Note: the PDK is modified. The flow below ran on ASAP7 with modified .lib files, in which the cells' delays, pin capacitances and power were randomly rescaled. The results are therefore not those of the original ASAP7. The other PDK files (.lef, .gds, wire RC) are unchanged.

File: src/rtl/rf_multiport.sv
// Parametrised multi-read, dual-write integer register file with same-cycle
// write-to-read bypass, optional hardwired-zero r0 and a one-entry-per-cycle bulk clear.
module rf_multiport #(
  parameter int unsigned XLEN     = 32,
  parameter int unsigned NREGS    = 32,
  parameter int unsigned NRD      = 2,
  parameter int unsigned ZERO_REG = 1,
  localparam int unsigned AW      = $clog2(NREGS)
) (
  input  logic                clk_i,
  input  logic                reset_i,
  input  logic [NRD*AW-1:0]   rs_addr_i,
  output logic [NRD*XLEN-1:0] rs_data_o,
  input  logic                we0_i,
  input  logic [AW-1:0]       wa0_i,
  input  logic [XLEN-1:0]     wd0_i,
  input  logic                we1_i,
  input  logic [AW-1:0]       wa1_i,
  input  logic [XLEN-1:0]     wd1_i,
  input  logic                clr_req_i,
  output logic                clr_busy_o,
  output logic                clr_done_o
);

  typedef enum logic [1:0] {
    S_IDLE  = 2'd0,
    S_CLEAR = 2'd1,
    S_DONE  = 2'd2
  } state_e;

  state_e            state_q, state_d;
  logic [AW-1:0]     idx_q, idx_d;
  logic [XLEN-1:0]   mem_q [NREGS];
  logic [XLEN-1:0]   mem_d [NREGS];
  logic              eff0, eff1;
  logic [AW-1:0]     ra;

  // Writes to r0 are squashed here so neither the array nor the bypass sees them.
  assign eff0 = we0_i && (state_q == S_IDLE) && !((ZERO_REG != 0) && (wa0_i == '0));
  assign eff1 = we1_i && (state_q == S_IDLE) && !((ZERO_REG != 0) && (wa1_i == '0));

  always_comb begin
    state_d    = state_q;
    idx_d      = idx_q;
    clr_busy_o = 1'b0;
    clr_done_o = 1'b0;
    unique case (state_q)
      S_IDLE: begin
        if (clr_req_i) begin
          state_d = S_CLEAR;
          idx_d   = '0;
        end
      end
      S_CLEAR: begin
        clr_busy_o = 1'b1;
        idx_d      = idx_q + 1'b1;
        if (idx_q == AW'(NREGS - 1)) state_d = S_DONE;
      end
      S_DONE: begin
        clr_done_o = 1'b1;
        state_d    = S_IDLE;
      end
      default: state_d = S_IDLE;
    endcase
  end

  // Port 1 is applied after port 0 so it wins on an address collision.
  always_comb begin
    mem_d = mem_q;
    if (state_q == S_CLEAR) begin
      mem_d[idx_q] = '0;
    end else begin
      if (eff0) mem_d[wa0_i] = wd0_i;
      if (eff1) mem_d[wa1_i] = wd1_i;
    end
  end

  always_ff @(posedge clk_i or posedge reset_i) begin
    if (reset_i) begin
      state_q <= S_IDLE;
      idx_q   <= '0;
      for (int unsigned i = 0; i < NREGS; i++) mem_q[i] <= '0;
    end else begin
      state_q <= state_d;
      idx_q   <= idx_d;
      mem_q   <= mem_d;
    end
  end

  always_comb begin
    rs_data_o = '0;
    ra        = '0;
    for (int unsigned k = 0; k < NRD; k++) begin
      ra = rs_addr_i[k*AW +: AW];
      if ((ZERO_REG != 0) && (ra == '0))
        rs_data_o[k*XLEN +: XLEN] = '0;
      else if (eff1 && (wa1_i == ra))
        rs_data_o[k*XLEN +: XLEN] = wd1_i;
      else if (eff0 && (wa0_i == ra))
        rs_data_o[k*XLEN +: XLEN] = wd0_i;
      else
        rs_data_o[k*XLEN +: XLEN] = mem_q[ra];
    end
  end

endmodule

File: config.mk
export PLATFORM = asap7
export DESIGN_NAME = rf_multiport
export DESIGN_NICKNAME = d
export VERILOG_FILES = /design/src/rtl/rf_multiport.sv
export SDC_FILE = /design/constraint.sdc
export NUM_CORES = 2
export LEC_CHECK = 0
export BUFFER_PORTS_ARGS = -buffer_cell BUFx2_ASAP7_75t_R
export CORE_ASPECT_RATIO = 1.4
export CORE_MARGIN = 2.5
export CORE_UTILIZATION = 30
export CORNER = TC
export CTS_CLUSTER_SIZE = 24
export DETAILED_ROUTE_END_ITERATION = 16
export GPL_TIMING_DRIVEN = 0
export SLEW_MARGIN = 15
export SYNTH_ARGS = -nofsm -noshare
export SYNTH_HDL_FRONTEND = slang
export SYNTH_SLANG_ARGS = --single-unit
export TC_NLDM_LIB_FILES = /design/modified/asap7sc7p5t_AO_RVT_TT_nldm_211120.lib /design/modified/asap7sc7p5t_INVBUF_RVT_TT_nldm_220122.lib /design/modified/asap7sc7p5t_OA_RVT_TT_nldm_211120.lib /design/modified/asap7sc7p5t_SIMPLE_RVT_TT_nldm_211120.lib /design/modified/asap7sc7p5t_SEQ_RVT_TT_nldm_220123.lib
File: constraint.sdc
# times in ps, capacitances in fF
create_clock -name clk_i -period 6480 [get_ports clk_i]
set_input_delay 324 -clock clk_i [delete_from_list [all_inputs] [get_ports clk_i]]
set_output_delay 324 -clock clk_i [all_outputs]
set_load 2 [all_outputs]
File: asap7_excerpts/config.mk
# Some lines of asap7/config.mk
# A value set with ?= is a default, which the design's own settings replace.
export DONT_USE_CELLS          = *x1p*_ASAP7* *xp*_ASAP7*
export DONT_USE_CELLS          += SDF* ICG*
export IO_PLACER_H             ?= M4
export IO_PLACER_V             ?= M5
export PLACE_DENSITY ?= 0.60
export MIN_ROUTING_LAYER       ?= M2
export MIN_CLK_ROUTING_LAYER   ?= M4
export MAX_ROUTING_LAYER       ?= M7
File: asap7_excerpts/tech.lef
# Some lines of asap7/lef/asap7_tech_1x_201209.lef
LAYER M1
  TYPE ROUTING ;
  DIRECTION VERTICAL ;
  PITCH 0.036 ;
  WIDTH 0.018 ;
END M1
LAYER M2
  TYPE ROUTING ;
  DIRECTION HORIZONTAL ;
  WIDTH 0.018 ;
  PITCH 0.045 0.036 ;
END M2
LAYER M3
  TYPE ROUTING ;
  DIRECTION VERTICAL ;
  PITCH 0.036 ;
  WIDTH 0.018 ;
END M3
LAYER M4
  TYPE ROUTING ;
  DIRECTION HORIZONTAL ;
  PITCH 0.048 ;
  WIDTH 0.024 ;
END M4
LAYER M5
  TYPE ROUTING ;
  DIRECTION VERTICAL ;
  PITCH 0.048 ;
  WIDTH 0.024 ;
END M5
LAYER M6
  TYPE ROUTING ;
  DIRECTION HORIZONTAL ;
  PITCH 0.064 ;
  WIDTH 0.032 ;
END M6
LAYER M7
  TYPE ROUTING ;
  DIRECTION VERTICAL ;
  PITCH 0.064 ;
  WIDTH 0.032 ;
  TYPE ROUTING ;
  DIRECTION VERTICAL ;
END M7
# Some lines of asap7/lef/asap7sc7p5t_28_R_1x_220121a.lef
SITE asap7sc7p5t
  CLASS CORE ;
  SIZE 0.054 BY 0.270 ;
END asap7sc7p5t
File: asap7_excerpts/setRC.tcl
# Some lines of asap7/setRC.tcl
# kohm/um and fF/um, for estimates until the routed wires are extracted.
set_layer_rc -layer M2 -resistance 4.62311E-02 -capacitance 1.84542E-01
set_layer_rc -layer M3 -resistance 3.63251E-02 -capacitance 1.53955E-01
set_layer_rc -layer M4 -resistance 2.03083E-02 -capacitance 1.89434E-01
set_layer_rc -layer M5 -resistance 1.93005E-02 -capacitance 1.71593E-01
set_layer_rc -layer M6 -resistance 1.18619E-02 -capacitance 1.76146E-01
set_layer_rc -layer M7 -resistance 1.25311E-02 -capacitance 1.47030E-01
set_wire_rc -signal -resistance 3.23151E-02 -capacitance 1.73323E-01
set_wire_rc -clock -resistance 5.13971E-02 -capacitance 1.44549E-01
File: asap7_excerpts/modified/cells.lib
/* modified .lib (not the original values) */
/* Excerpt of the modified library that the flow read. It holds, for a selection of cell families,
   the type with the most instances after synthesis. It also covers part of the worst setup path
   after synthesis. Some of that path's arcs have their delay table, with only the index points near
   the path's slews and loads. Where several tables fit an arc's edges, the slowest sets its delay;
   tables that set no delay on this path are left out. The other tables are samples, cut to their
   first index points. Units and nominal conditions, the same in each file, are given once. Other
   cells, attributes and tables are omitted. */
/* /design/modified/asap7sc7p5t_AO_RVT_TT_nldm_211120.lib (modified) */
library (asap7sc7p5t_AO_RVT_TT_nldm_211120) {
  delay_model : table_lookup;
  capacitive_load_unit (1,ff);
  leakage_power_unit : "1pW";
  time_unit : "1ps";
  voltage_unit : "1V";
  input_threshold_pct_fall : 50;
  input_threshold_pct_rise : 50;
  nom_voltage : 0.7;
  output_threshold_pct_fall : 50;
  output_threshold_pct_rise : 50;
  slew_lower_threshold_pct_fall : 10;
  slew_lower_threshold_pct_rise : 10;
  slew_upper_threshold_pct_fall : 90;
  slew_upper_threshold_pct_rise : 90;
  lu_table_template (delay_template_7x7_x1) {
    variable_1 : input_net_transition;
    variable_2 : total_output_net_capacitance;
  }
  power_lut_template (power_template_7x7_x1) {
    variable_1 : input_transition_time;
    variable_2 : total_output_net_capacitance;
  }
  cell (AO21x1_ASAP7_75t_R) {
    area : 0.08748;
    pin (Y) {
      direction : output;
      function : "(A1 * A2) + (B)";
      timing () {
        related_pin : "B";
        timing_sense : positive_unate;
        timing_type : combinational;
        when : "(!A1 * A2)";
        cell_fall (delay_template_7x7_x1) {
          index_1 ("5, 10");
          index_2 ("0.72, 1.44");
          values ( \
            "13.5265, 15.5098", \
            "14.338, 16.3214" \
          );
        }
      }
    }
    pin (A1) {
      direction : input;
      capacitance : 0.528224;
    }
    pin (A2) {
      direction : input;
      capacitance : 0.541519;
    }
    pin (B) {
      direction : input;
      capacitance : 0.5422;
    }
  }
  cell (AO221x1_ASAP7_75t_R) {
    area : 0.1458;
    leakage_power () {
      value : 176.426;
    }
    pin (Y) {
      direction : output;
      function : "(A1 * A2) + (B1 * B2) + (C)";
      internal_power () {
        related_pin : "C";
        when : "(!A1 * !A2 * !B1 * !B2)";
        rise_power (power_template_7x7_x1) {
          index_1 ("5, 10, 20");
          index_2 ("0.72, 1.44, 2.88");
          values ( \
            "0.0554537, 0.0576834, 0.0597766", \
            "0.0541213, 0.0562554, 0.0584959", \
            "0.0515297, 0.0530449, 0.054756" \
          );
        }
      }
    }
    pin (A1) {
      direction : input;
      capacitance : 0.448314;
    }
    pin (A2) {
      direction : input;
      capacitance : 0.415726;
    }
    pin (B1) {
      direction : input;
      capacitance : 0.491944;
    }
    pin (B2) {
      direction : input;
      capacitance : 0.460706;
    }
    pin (C) {
      direction : input;
      capacitance : 0.457575;
    }
  }
}
/* /design/modified/asap7sc7p5t_INVBUF_RVT_TT_nldm_220122.lib (modified) */
library (asap7sc7p5t_INVBUF_RVT_TT_nldm_211120) {
  lu_table_template (delay_template_7x7_x1) {
    variable_1 : input_net_transition;
    variable_2 : total_output_net_capacitance;
  }
  cell (BUFx2_ASAP7_75t_R) {
    area : 0.0729;
    leakage_power () {
      value : 171.897;
    }
    pin (Y) {
      direction : output;
      function : "A";
    }
    pin (A) {
      direction : input;
      capacitance : 0.571679;
    }
  }
  cell (BUFx3_ASAP7_75t_R) {
    area : 0.08748;
    pin (Y) {
      direction : output;
      function : "A";
      timing () {
        related_pin : "A";
        timing_sense : positive_unate;
        timing_type : combinational;
        cell_fall (delay_template_7x7_x1) {
          index_1 ("5, 10");
          index_2 ("1.44, 2.88, 5.76, 11.52, 23.04");
          values ( \
            "9.31812, 10.5654, 12.6702, 16.3942, 23.5003", \
            "10.2664, 11.5172, 13.6212, 17.3579, 24.4684" \
          );
        }
      }
    }
    pin (A) {
      direction : input;
      capacitance : 0.673661;
    }
  }
  cell (INVx1_ASAP7_75t_R) {
    area : 0.04374;
    leakage_power () {
      value : 65.4833;
    }
    pin (Y) {
      direction : output;
      function : "!A";
      timing () {
        related_pin : "A";
        timing_sense : negative_unate;
        timing_type : combinational;
        cell_rise (delay_template_7x7_x1) {
          index_1 ("5, 10, 20");
          index_2 ("0.72, 1.44");
          values ( \
            "5.73293, 8.16824", \
            "7.22047, 9.6412", \
            "9.62236, 12.6729" \
          );
        }
      }
    }
    pin (A) {
      direction : input;
      capacitance : 0.644725;
    }
  }
}
/* /design/modified/asap7sc7p5t_OA_RVT_TT_nldm_211120.lib (modified) */
library (asap7sc7p5t_OA_RVT_TT_nldm_211120) {
  lu_table_template (delay_template_7x7_x1) {
    variable_1 : input_net_transition;
    variable_2 : total_output_net_capacitance;
  }
  cell (OA211x2_ASAP7_75t_R) {
    area : 0.11664;
    leakage_power () {
      value : 224.993;
    }
    pin (Y) {
      direction : output;
      function : "(A1 * B * C) + (A2 * B * C)";
    }
    pin (A1) {
      direction : input;
      capacitance : 0.434402;
    }
    pin (A2) {
      direction : input;
      capacitance : 0.460048;
    }
    pin (B) {
      direction : input;
      capacitance : 0.350493;
    }
    pin (C) {
      direction : input;
      capacitance : 0.359964;
    }
  }
  cell (OA21x2_ASAP7_75t_R) {
    area : 0.10206;
    pin (Y) {
      direction : output;
      function : "(A1 * B) + (A2 * B)";
      timing () {
        related_pin : "A2";
        timing_sense : positive_unate;
        timing_type : combinational;
        cell_fall (delay_template_7x7_x1) {
          index_1 ("5, 10");
          index_2 ("1.44, 2.88");
          values ( \
            "14.4873, 16.5938", \
            "15.3188, 17.4322" \
          );
        }
      }
    }
    pin (A1) {
      direction : input;
      capacitance : 0.493669;
    }
    pin (A2) {
      direction : input;
      capacitance : 0.520553;
    }
    pin (B) {
      direction : input;
      capacitance : 0.509662;
    }
  }
}
/* /design/modified/asap7sc7p5t_SIMPLE_RVT_TT_nldm_211120.lib (modified) */
library (asap7sc7p5t_SIMPLE_RVT_TT_nldm_211120) {
  lu_table_template (delay_template_7x7_x1) {
    variable_1 : input_net_transition;
    variable_2 : total_output_net_capacitance;
  }
  power_lut_template (power_template_7x7_x1) {
    variable_1 : input_transition_time;
    variable_2 : total_output_net_capacitance;
  }
  cell (AND3x1_ASAP7_75t_R) {
    area : 0.08748;
    leakage_power () {
      value : 131.996;
    }
    pin (Y) {
      direction : output;
      function : "(A * B * C)";
      timing () {
        related_pin : "A";
        timing_sense : positive_unate;
        timing_type : combinational;
        cell_rise (delay_template_7x7_x1) {
          index_1 ("5, 10");
          index_2 ("0.72, 1.44");
          values ( \
            "12.9229, 15.1545", \
            "13.6874, 15.9469" \
          );
        }
      }
      internal_power () {
        related_pin : "C";
        rise_power (power_template_7x7_x1) {
          index_1 ("5, 10");
          index_2 ("0.72, 1.44, 2.88");
          values ( \
            "0.0701894, 0.0732511, 0.076542", \
            "0.0678812, 0.0708027, 0.0741133" \
          );
        }
      }
    }
    pin (A) {
      direction : input;
      capacitance : 0.583857;
    }
    pin (B) {
      direction : input;
      capacitance : 0.547485;
    }
    pin (C) {
      direction : input;
      capacitance : 0.546767;
    }
  }
  cell (NAND2x1_ASAP7_75t_R) {
    area : 0.08748;
    leakage_power () {
      value : 135.941;
    }
    pin (Y) {
      direction : output;
      function : "(!A) + (!B)";
      timing () {
        related_pin : "A";
        timing_sense : negative_unate;
        timing_type : combinational;
        cell_rise (delay_template_7x7_x1) {
          index_1 ("5, 10, 20");
          index_2 ("0.72, 1.44, 2.88");
          values ( \
            "5.49986, 7.07089, 10.1351", \
            "6.40902, 8.03162, 11.0856", \
            "8.34787, 9.93989, 13.0317" \
          );
        }
      }
    }
    pin (A) {
      direction : input;
      capacitance : 1.0991;
    }
    pin (B) {
      direction : input;
      capacitance : 1.09927;
    }
  }
  cell (NOR2x1_ASAP7_75t_R) {
    area : 0.08748;
    leakage_power () {
      value : 119.812;
    }
    pin (Y) {
      direction : output;
      function : "(!A * !B)";
      timing () {
        related_pin : "A";
        timing_sense : negative_unate;
        timing_type : combinational;
        cell_rise (delay_template_7x7_x1) {
          index_1 ("5, 10");
          index_2 ("0.72, 1.44, 2.88");
          values ( \
            "8.16661, 10.6354, 15.4988", \
            "9.48967, 11.9779, 16.8667" \
          );
        }
      }
    }
    pin (A) {
      direction : input;
      capacitance : 1.17159;
    }
    pin (B) {
      direction : input;
      capacitance : 1.1901;
    }
  }
  cell (OR3x1_ASAP7_75t_R) {
    area : 0.08748;
    leakage_power () {
      value : 153.119;
    }
    pin (Y) {
      direction : output;
      function : "(A) + (B) + (C)";
    }
    pin (A) {
      direction : input;
      capacitance : 0.627;
    }
    pin (B) {
      direction : input;
      capacitance : 0.586246;
    }
    pin (C) {
      direction : input;
      capacitance : 0.586549;
    }
  }
  cell (OR4x1_ASAP7_75t_R) {
    area : 0.10206;
    pin (Y) {
      direction : output;
      function : "(A) + (B) + (C) + (D)";
      timing () {
        related_pin : "C";
        timing_sense : positive_unate;
        timing_type : combinational;
        cell_fall (delay_template_7x7_x1) {
          index_1 ("5, 10, 20");
          index_2 ("0.72, 1.44, 2.88");
          values ( \
            "22.6631, 25.2233, 29.3915", \
            "23.3239, 25.8885, 30.0507", \
            "24.5975, 27.1716, 31.3227" \
          );
        }
      }
    }
    pin (A) {
      direction : input;
      capacitance : 0.631946;
    }
    pin (B) {
      direction : input;
      capacitance : 0.584966;
    }
    pin (C) {
      direction : input;
      capacitance : 0.580644;
    }
    pin (D) {
      direction : input;
      capacitance : 0.601266;
    }
  }
  cell (TIEHIx1_ASAP7_75t_R) {
    area : 0.04374;
    leakage_power () {
      value : 1.69229;
    }
    pin (H) {
      direction : output;
      function : "1";
    }
  }
  cell (XNOR2x2_ASAP7_75t_R) {
    area : 0.16038;
    leakage_power () {
      value : 276.748;
    }
    pin (Y) {
      direction : output;
      function : "(A * B) + (!A * !B)";
      timing () {
        related_pin : "A";
        timing_sense : positive_unate;
        timing_type : combinational;
        when : "B";
        cell_rise (delay_template_7x7_x1) {
          index_1 ("5, 10");
          index_2 ("1.44, 2.88");
          values ( \
            "14.7471, 17.2359", \
            "15.5247, 18.0131" \
          );
        }
      }
    }
    pin (A) {
      direction : input;
      capacitance : 0.953202;
    }
    pin (B) {
      direction : input;
      capacitance : 0.921541;
    }
  }
}
/* /design/modified/asap7sc7p5t_SEQ_RVT_TT_nldm_220123.lib (modified) */
library (asap7sc7p5t_SEQ_RVT_TT_nldm_220123) {
  lu_table_template (delay_template_7x7) {
    variable_1 : input_net_transition;
    variable_2 : total_output_net_capacitance;
  }
  power_lut_template (passive_power_template_7x1) {
    variable_1 : input_transition_time;
  }
  cell (DFFASRHQNx1_ASAP7_75t_R) {
    area : 0.37908;
    leakage_power () {
      value : 314.525;
    }
    pin (QN) {
      direction : output;
      function : "IQN";
      timing () {
        related_pin : "CLK";
        timing_sense : non_unate;
        timing_type : rising_edge;
        cell_rise (delay_template_7x7) {
          index_1 ("5, 10, 20");
          index_2 ("0.72, 1.44, 2.88");
          values ( \
            "32.823, 36.1425, 41.601", \
            "33.9268, 37.2452, 42.7075", \
            "36.0743, 39.4037, 44.8601" \
          );
        }
      }
    }
    pin (CLK) {
      direction : input;
      capacitance : 0.564737;
      internal_power () {
        when : "(!D * !RESETN * !SETN * !QN)";
        rise_power (passive_power_template_7x1) {
          index_1 ("5, 10");
          values ( \
            "0.154868, 0.153183" \
          );
        }
      }
    }
    pin (D) {
      direction : input;
      capacitance : 0.685248;
    }
    pin (RESETN) {
      direction : input;
      capacitance : 0.902544;
    }
    pin (SETN) {
      direction : input;
      capacitance : 1.31693;
    }
    ff (IQN,IQNN) {
      clear : "!SETN";
      clocked_on : "CLK";
      next_state : "!D";
      preset : "!RESETN";
    }
  }
}
(results with the modified .lib)
; ---- Word-level counts from Yosys, hierarchy flattened
; Cells that the tools add are included.
[word_totals]
regBits = 1031
latchBits = 0
ramBits = 0
romBits = 0
inputBits = 89
out_inout_bits = 66
wordCells = 111
mem_count = 0
[classes]
addsub = 1
multipliers = 0
div_mod_pow = 0
n_lt_le_gt_ge = 8
eq_ne = 9
shifts = 0
mux = 31
n_bitwise = 7
reduce_logical = 21
[ops]
columns = op, n
row1 = 1024-bit 2-to-1 mux, 4
row2 = 1024-bit bitwise mux, 2
row3 = 1024-bit bitwise AND, 1
row4 = 1024-bit inverter, 1
row5 = 32-bit demux with 5-bit select, 3
row6 = 32-bit 2-to-1 mux, 13
row7 = 32-bit binary-select mux with 5-bit select, 2
row8 = 6-bit >= comparator (second input constant), 5
row9 = 5-bit inverter with 6-bit output, 5
row10 = 5-bit equality test, 4
row11 = 5-bit zero test, 4
row12 = 6-bit by 1-bit less-than comparator with 1-bit output (second input constant), 3
row13 = 1-bit logical AND, 11
row14 = 5-bit case mux with 2 select lines, 1
row15 = 5-bit by 1-bit adder with 5-bit output (second input constant), 1
row16 = 5-bit equality test (second input constant), 1
row17 = 5-bit 2-to-1 mux, 1
row18 = 2-bit 2-to-1 mux, 2
row19 = 2-bit != test (second input constant), 2
row20 = 2-bit case mux with 2 select lines, 1
row21 = 2-bit AND reduction, 2
row22 = 2-bit by 1-bit equality test with 1-bit output (second input constant), 1
row23 = 2-bit equality test (second input constant), 1
row24 = 1-bit zero test, 2
row25 = other kinds (3), 4

; ---- Depth between registers and ports, before layout
[logic_depth]
depth_word = 11
mapped_depth = 10

; ---- Least setup slack after synthesis
; No wires, ideal clock.
[synth_path]
path_type = input to output
startpoint = in rs_addr_i[0]
endpoint = out rs_data_o[3]
t_arrival_ps = 482.4
slack_ps = 5673.6
stages = 9
path_buffers = 4
cell_sequence = BUFx3 > BUFx3 > BUFx2 > BUFx2 > OA211x2 > AO21x1 > OA21x2 > OR4x1 > AO222x2
[synth_via]
elab_chain_len = 7
elab_cells_between_ends = 12
cone_classes = eq/ne: 2 / mux: 6 / bitwise: 1 / reduce/logical: 3
[synth_rtl]
columns = element, line_no
row1 = start: declaration, 12  ; input logic [NRD*AW-1:0] rs_addr_i,
row2 = 5-bit inverter with 6-bit output (implied by the code), 102  ; rs_data_o[k*XLEN +: XLEN] = mem_q[ra];
row3 = 32-bit binary-select mux with 5-bit select, 102
row4 = 32-bit 2-to-1 mux (implied by the code) (2 in a row), 102
row5 = 32-bit 2-to-1 mux, 99  ; else if (eff0 && (wa0_i == ra))
row6 = 32-bit 2-to-1 mux, 97  ; else if (eff1 && (wa1_i == ra))
row7 = 32-bit 2-to-1 mux *, 95  ; if ((ZERO_REG != 0) && (ra == '0))
row8 = end: declaration, 13  ; output logic [NRD*XLEN-1:0] rs_data_o,
; Mark *: on every way between the ends. The rest lies on a longest branch, timed or not. The select of a mux whose other input is x is not followed.

; ---- Worst setup path in the final report
[layout_path]
startpoint = in rs_addr_i[0]
endpoint = out rs_data_o[6]
; Same word-level chain as after synthesis.

; ---- The excerpt's cells in the synthesized netlist
[synth_cells_by_type]
columns = cell, n, area_um2
row1 = DFFASRHQNx1, 1031, 390.831
row2 = INVx1, 1026, 44.877
row3 = BUFx2, 958, 69.838
row4 = AND3x1, 829, 72.521
row5 = AO221x1, 819, 119.410
row6 = NAND2x1, 729, 63.773
row7 = AO21x1, 624, 54.588
row8 = OA211x2, 607, 70.800
row9 = NOR2x1, 246, 21.520
row10 = OA21x2, 235, 23.984
row11 = OR3x1, 225, 19.683
row12 = BUFx3, 30, 2.624
row13 = OR4x1, 29, 2.960
row14 = XNOR2x2, 10, 1.604
row15 = TIEHIx1, 1, 0.044
row16 = types not in the excerpt (26), 781, 98.954
row17 = total, 8180, 1058.012

; ---- Cell delays on the worst setup path before layout
; No wires, ideal clock.
[synth_launch]
path_type = input to output
port_arrival_ps = 324.0
[synth_arcs]
columns = cell, arc, edges, in_slew_ps, load_fF, arc_delay_ps, out_arrival_ps
row1 = BUFx3, A to Y, fall to fall, 0.0, 4.22, 10.6, 334.6
row2 = BUFx3, A to Y, fall to fall, 7.9, 6.07, 13.4, 348.0
row3 = BUFx2, A to Y, fall to fall, 10.2, 5.80, 16.0, 364.0
row4 = BUFx2, A to Y, fall to fall, 13.3, 9.71, 20.3, 384.4
row5 = OA211x2, A2 to Y, fall to fall, 20.5, 0.54, 20.4, 404.8
row6 = AO21x1, B to Y, fall to fall, 7.6, 0.52, 13.4, 418.2
row7 = OA21x2, A2 to Y, fall to fall, 5.6, 0.58, 13.3, 431.5
row8 = OR4x1, C to Y, fall to fall, 5.2, 0.47, 21.8, 453.4
row9 = AO222x2, B2 to Y, fall to fall, 7.7, 2.00, 29.1, 482.4
[synth_path_end]
t_arrival_ps = 482.4
t_required_ps = 6156.0
slack_ps = 5673.6

(results with the modified .lib)
==> flow_summary_export.csv <==
group,metric,value,unit
run,cap_violations,0,
critical_path,cp_max_fo,10,
critical_path,crit_end,"rs_data_o[6]",
timing,rsz0062_at_grt,"false",
clock_tree,clock_latency,63,ps
detailed_routing,dr.pass1.iters,6,
critical_path,startpoint,"rs_addr_i[0]",
timing,min_period,935,ps
clock_tree,cts.sinks,1031,
timing,fmax,1.07,GHz
synth,seq_area_frac_synth,36.9,%
detailed_routing,routed_wirelength,60500,µm
clock_tree,clkTransAtPathRegs,10,ps
synth,async_flop_share,100,%
min_path,hp-class,"reg2reg",
placed_design,routabilityCongestion,0.813,
critical_path,rr_endpoint,"mem_q[784]$_DFF_PP0_",
synth,netlist_area,1060,µm²
clock_tree,root_buffer,"BUFx16f",
detailed_routing,drc,0,
synth,syn_inst,8180,
critical_path,cp-end-kind,"primary output",
detailed_routing,vias_per_cell,10.7,
placed_design,dpl.hpwl,48200,µm
die,die_h,75.3,µm
pwr,power_density,404,nW/µm²
timing,worst_slew_pin_slew,148,ps
timing,finalCritPeriodShare,14.4,%
global_route,grt_use_m3,30.4,%
synth,ys_seq_elements,1031,
critical_path,worstPathCellList,"BUFx3 -> INVx1 -> BUFx2 -> BUFx2 -> BUFx2 -> AO21x1 -> AOI211x1 -> OR4x1 -> AO32x1 -> BUFx2 -> BUFx2",
cells_and_area,post-route-cell-area,1180,µm²
critical_path,rr_startpoint,"state_q[0]$_DFFE_PP0P_",
pwr,peakVddDrop,0.000330,V
timing,fin_tns_setup,0,ps
detailed_routing,wl_per_cell,5.89,µm
pwr,total_power,0.475,mW
global_route,grt_first_pass_wirelength,75200,µm
clock_tree,cts.htree.levels,2,
die,ios,155,
die,die_width,55.2,µm
detailed_routing,dr_total_vias,110000,
cells_and_area,num_antenna_cells,0,
global_route,busiest_layer,"M3",
min_path,holdPathStages,1,
global_route,grt.total_usage,16.4,%
synth,synth_area_per_cell,0.129,µm²
detailed_routing,detail-route-antenna-nets,0,
clock_tree,cts_setup_buffers,0,
timing,relSlewSlack,53.7,%
timing,timing.final.hold_violations,0,
global_route,grt_pass1_vias,84200,
critical_path,cp-start-kind,"primary input",
cells_and_area,regArea,391,µm²
cells_and_area,drive_gt1_share,27.8,%
clock_tree,cts-resized-gates,0,
critical_path,path_class,"in2out",
die,initial_utilization,30.2,%
synth,synthFlopType,"DFFASRHQNx1",
outcome,status,"complete, no violations",
placed_design,placed_cell_area,1150,µm²
global_route,grt_max_degree,50,
cells_and_area,final_nets,9527,
global_route,use_m2,27.9,%
critical_path,cp.arrival,611,ps
cells_and_area,area_growth,11.3,%
clock_tree,ctsLongestPathBuffers,3,
synth,synth_cell_type_count,41,
clock_tree,cts_hold_buf,0,
placed_design,io_buffers,143,
timing,maxSlewViolCount,0,
pwr,power_leakage,1200,nW
critical_path,crit_required,6156,ps
die,core,3500,µm²
detailed_routing,first_iter_violations,4862,
clock_tree,tritoncts,"done",
cells_and_area,multi_input_area,548,µm²
timing,clock-skew-final,9.82,ps
critical_path,crit_top_cell,"BUFx2",
critical_path,ff2ff_setup_slack,6209,ps
synth,yosys_warnings,1,
cells_and_area,n_fill_cell,16300,
critical_path,critPathSlowestCell,"BUFx2",
timing,setup-violations-final,0,
critical_path,slowest_delay,37,ps
global_route,grt_use_m4,7.86,%
global_route,grt-ovfl-total,0,
die,dieArea,4150,µm²
clock_tree,numCtsBuffers,58,
die,floorplan.rows,259,
critical_path,reg2reg_depth,7,
power by group:
| group | leakage, nW | internal, mW | total (mW) | switching [mW] |
|---|---|---|---|---|
| registers | 159 | 0.0878 | 0.111 | 0.0230 |
| clock network | 58.7 | 0.0907 | 0.177 | 0.0861 |
| logic | 979 | 0.0532 | 0.187 | 0.133 |
| total | 1200 | 0.232 | 0.475 | 0.242 |
through the flow:
stage	std cells	worst slack, ps	util [%]	hold WS, ps
detailed placement	10200	5562	32.7	40.0
global route	10300	5556	33.6	40.7
finish	10300	5545	33.6	40.1
global placement	10100	2015	32.4	40.1
CTS	10300	5562	33.6	40.1
floorplan	9210	3182	-	38.7
layer usage:
layer	routed length, µm	up-vias
M5	8740	332
M6	325	112
M4	10700	3276
M3	25900	15500
M7	888	-
M1	-	31100
M2	13900	59200
placed cells by master (no fill, tap or decap), types with 246 or more instances in the layout:
cell,instances
AND2x2,270
AND3x1,829
AO21x1,624
AO221x1,819
BUFx2,1107
DFFASRHQNx1,1031
INVx1,1025
NAND2x1,729
NOR2x1,246
OA211x2,607
TIEHIx1,1031
sequential cells by signal, summed over array words and instances, names as in the netlist:
signal / flops
mem_q: 1024
state_q: 2
idx_q: 5
worst min path at each step:
| stage | from | end | slack, ps |
|---|---|---|---|
| 2_1_floorplan | mem_q[1000]$_DFF_PP0_ | mem_q[1000]$_DFF_PP0_ | 39 |
| 3_3_place_gp | mem_q[992]$_DFF_PP0_ | mem_q[992]$_DFF_PP0_ | 40 |
| 3_5_place_dp | mem_q[1008]$_DFF_PP0_ | mem_q[1008]$_DFF_PP0_ | 40 |
| 4_1_cts | mem_q[993]$_DFF_PP0_ | mem_q[993]$_DFF_PP0_ | 40 |
| 5_1_grt | mem_q[1022]$_DFF_PP0_ | mem_q[1022]$_DFF_PP0_ | 41 |
| 6_report | mem_q[998]$_DFF_PP0_ | mem_q[998]$_DFF_PP0_ | 40 |
logic make-up after synthesis:
logic type	share of synthesized area, %
flip-flops	36.9
AND/OR/NAND/NOR	19.6
other	0.00413
AO/OA/AOI/OAI	31.9
XOR/XNOR	0.303
buffers and inverters	11.2
synthesized netlist by cell type, types with 2 or more instances:
cell type    instances  area, µm²
OR4x1               29       2.96
AOI211x1            11       1.92
NOR2x1             246       21.5
OA21x2             235       24.0
OR5x1                4      0.467
OAI21x1              7      0.816
AND3x1             829       72.5
AO221x1            819        119
DFFASRHQNx1       1031        391
AO222x2            158       27.6
AO33x2              26       3.79
AO32x1              72       8.40
AOI21x1              2      0.233
AND2x2             270       23.6
OA211x2            607       70.8
AO21x1             624       54.6
AOI221x1             5       1.02
OA33x2              32       4.67
XNOR2x2             10       1.60
BUFx6f               9       1.31
AND4x1               5      0.510
OR3x1              225       19.7
XOR2x2              10       1.60
BUFx4f               2      0.233
OR2x2               10      0.875
BUFx2              958       69.8
NAND3x1              3      0.481
AND5x1               2      0.233
INVx1             1026       44.9
AO22x1              74       9.71
NAND2x1            729       63.8
AOI22x1             72       10.5
BUFx3               30       2.62
worst max-delay path, delay by kind of cell:
family,cells,cell delay [ps]
buf+inv,7,162
compound gates,3,69
simple gates,1,27
layout make-up:
cell class              count  area share, %
plain buffers             999           6.29
clock buffers              79           2.32
clock inverters            29          0.265
inverters                1027           3.82
multi-input cells        5122           46.6
flip-flops and latches   1031           33.2
well taps                 779           1.93
tie cells                1031           3.83
repair buffers            168           1.78
No activity file was read; power rests on OpenSTA's default activity.
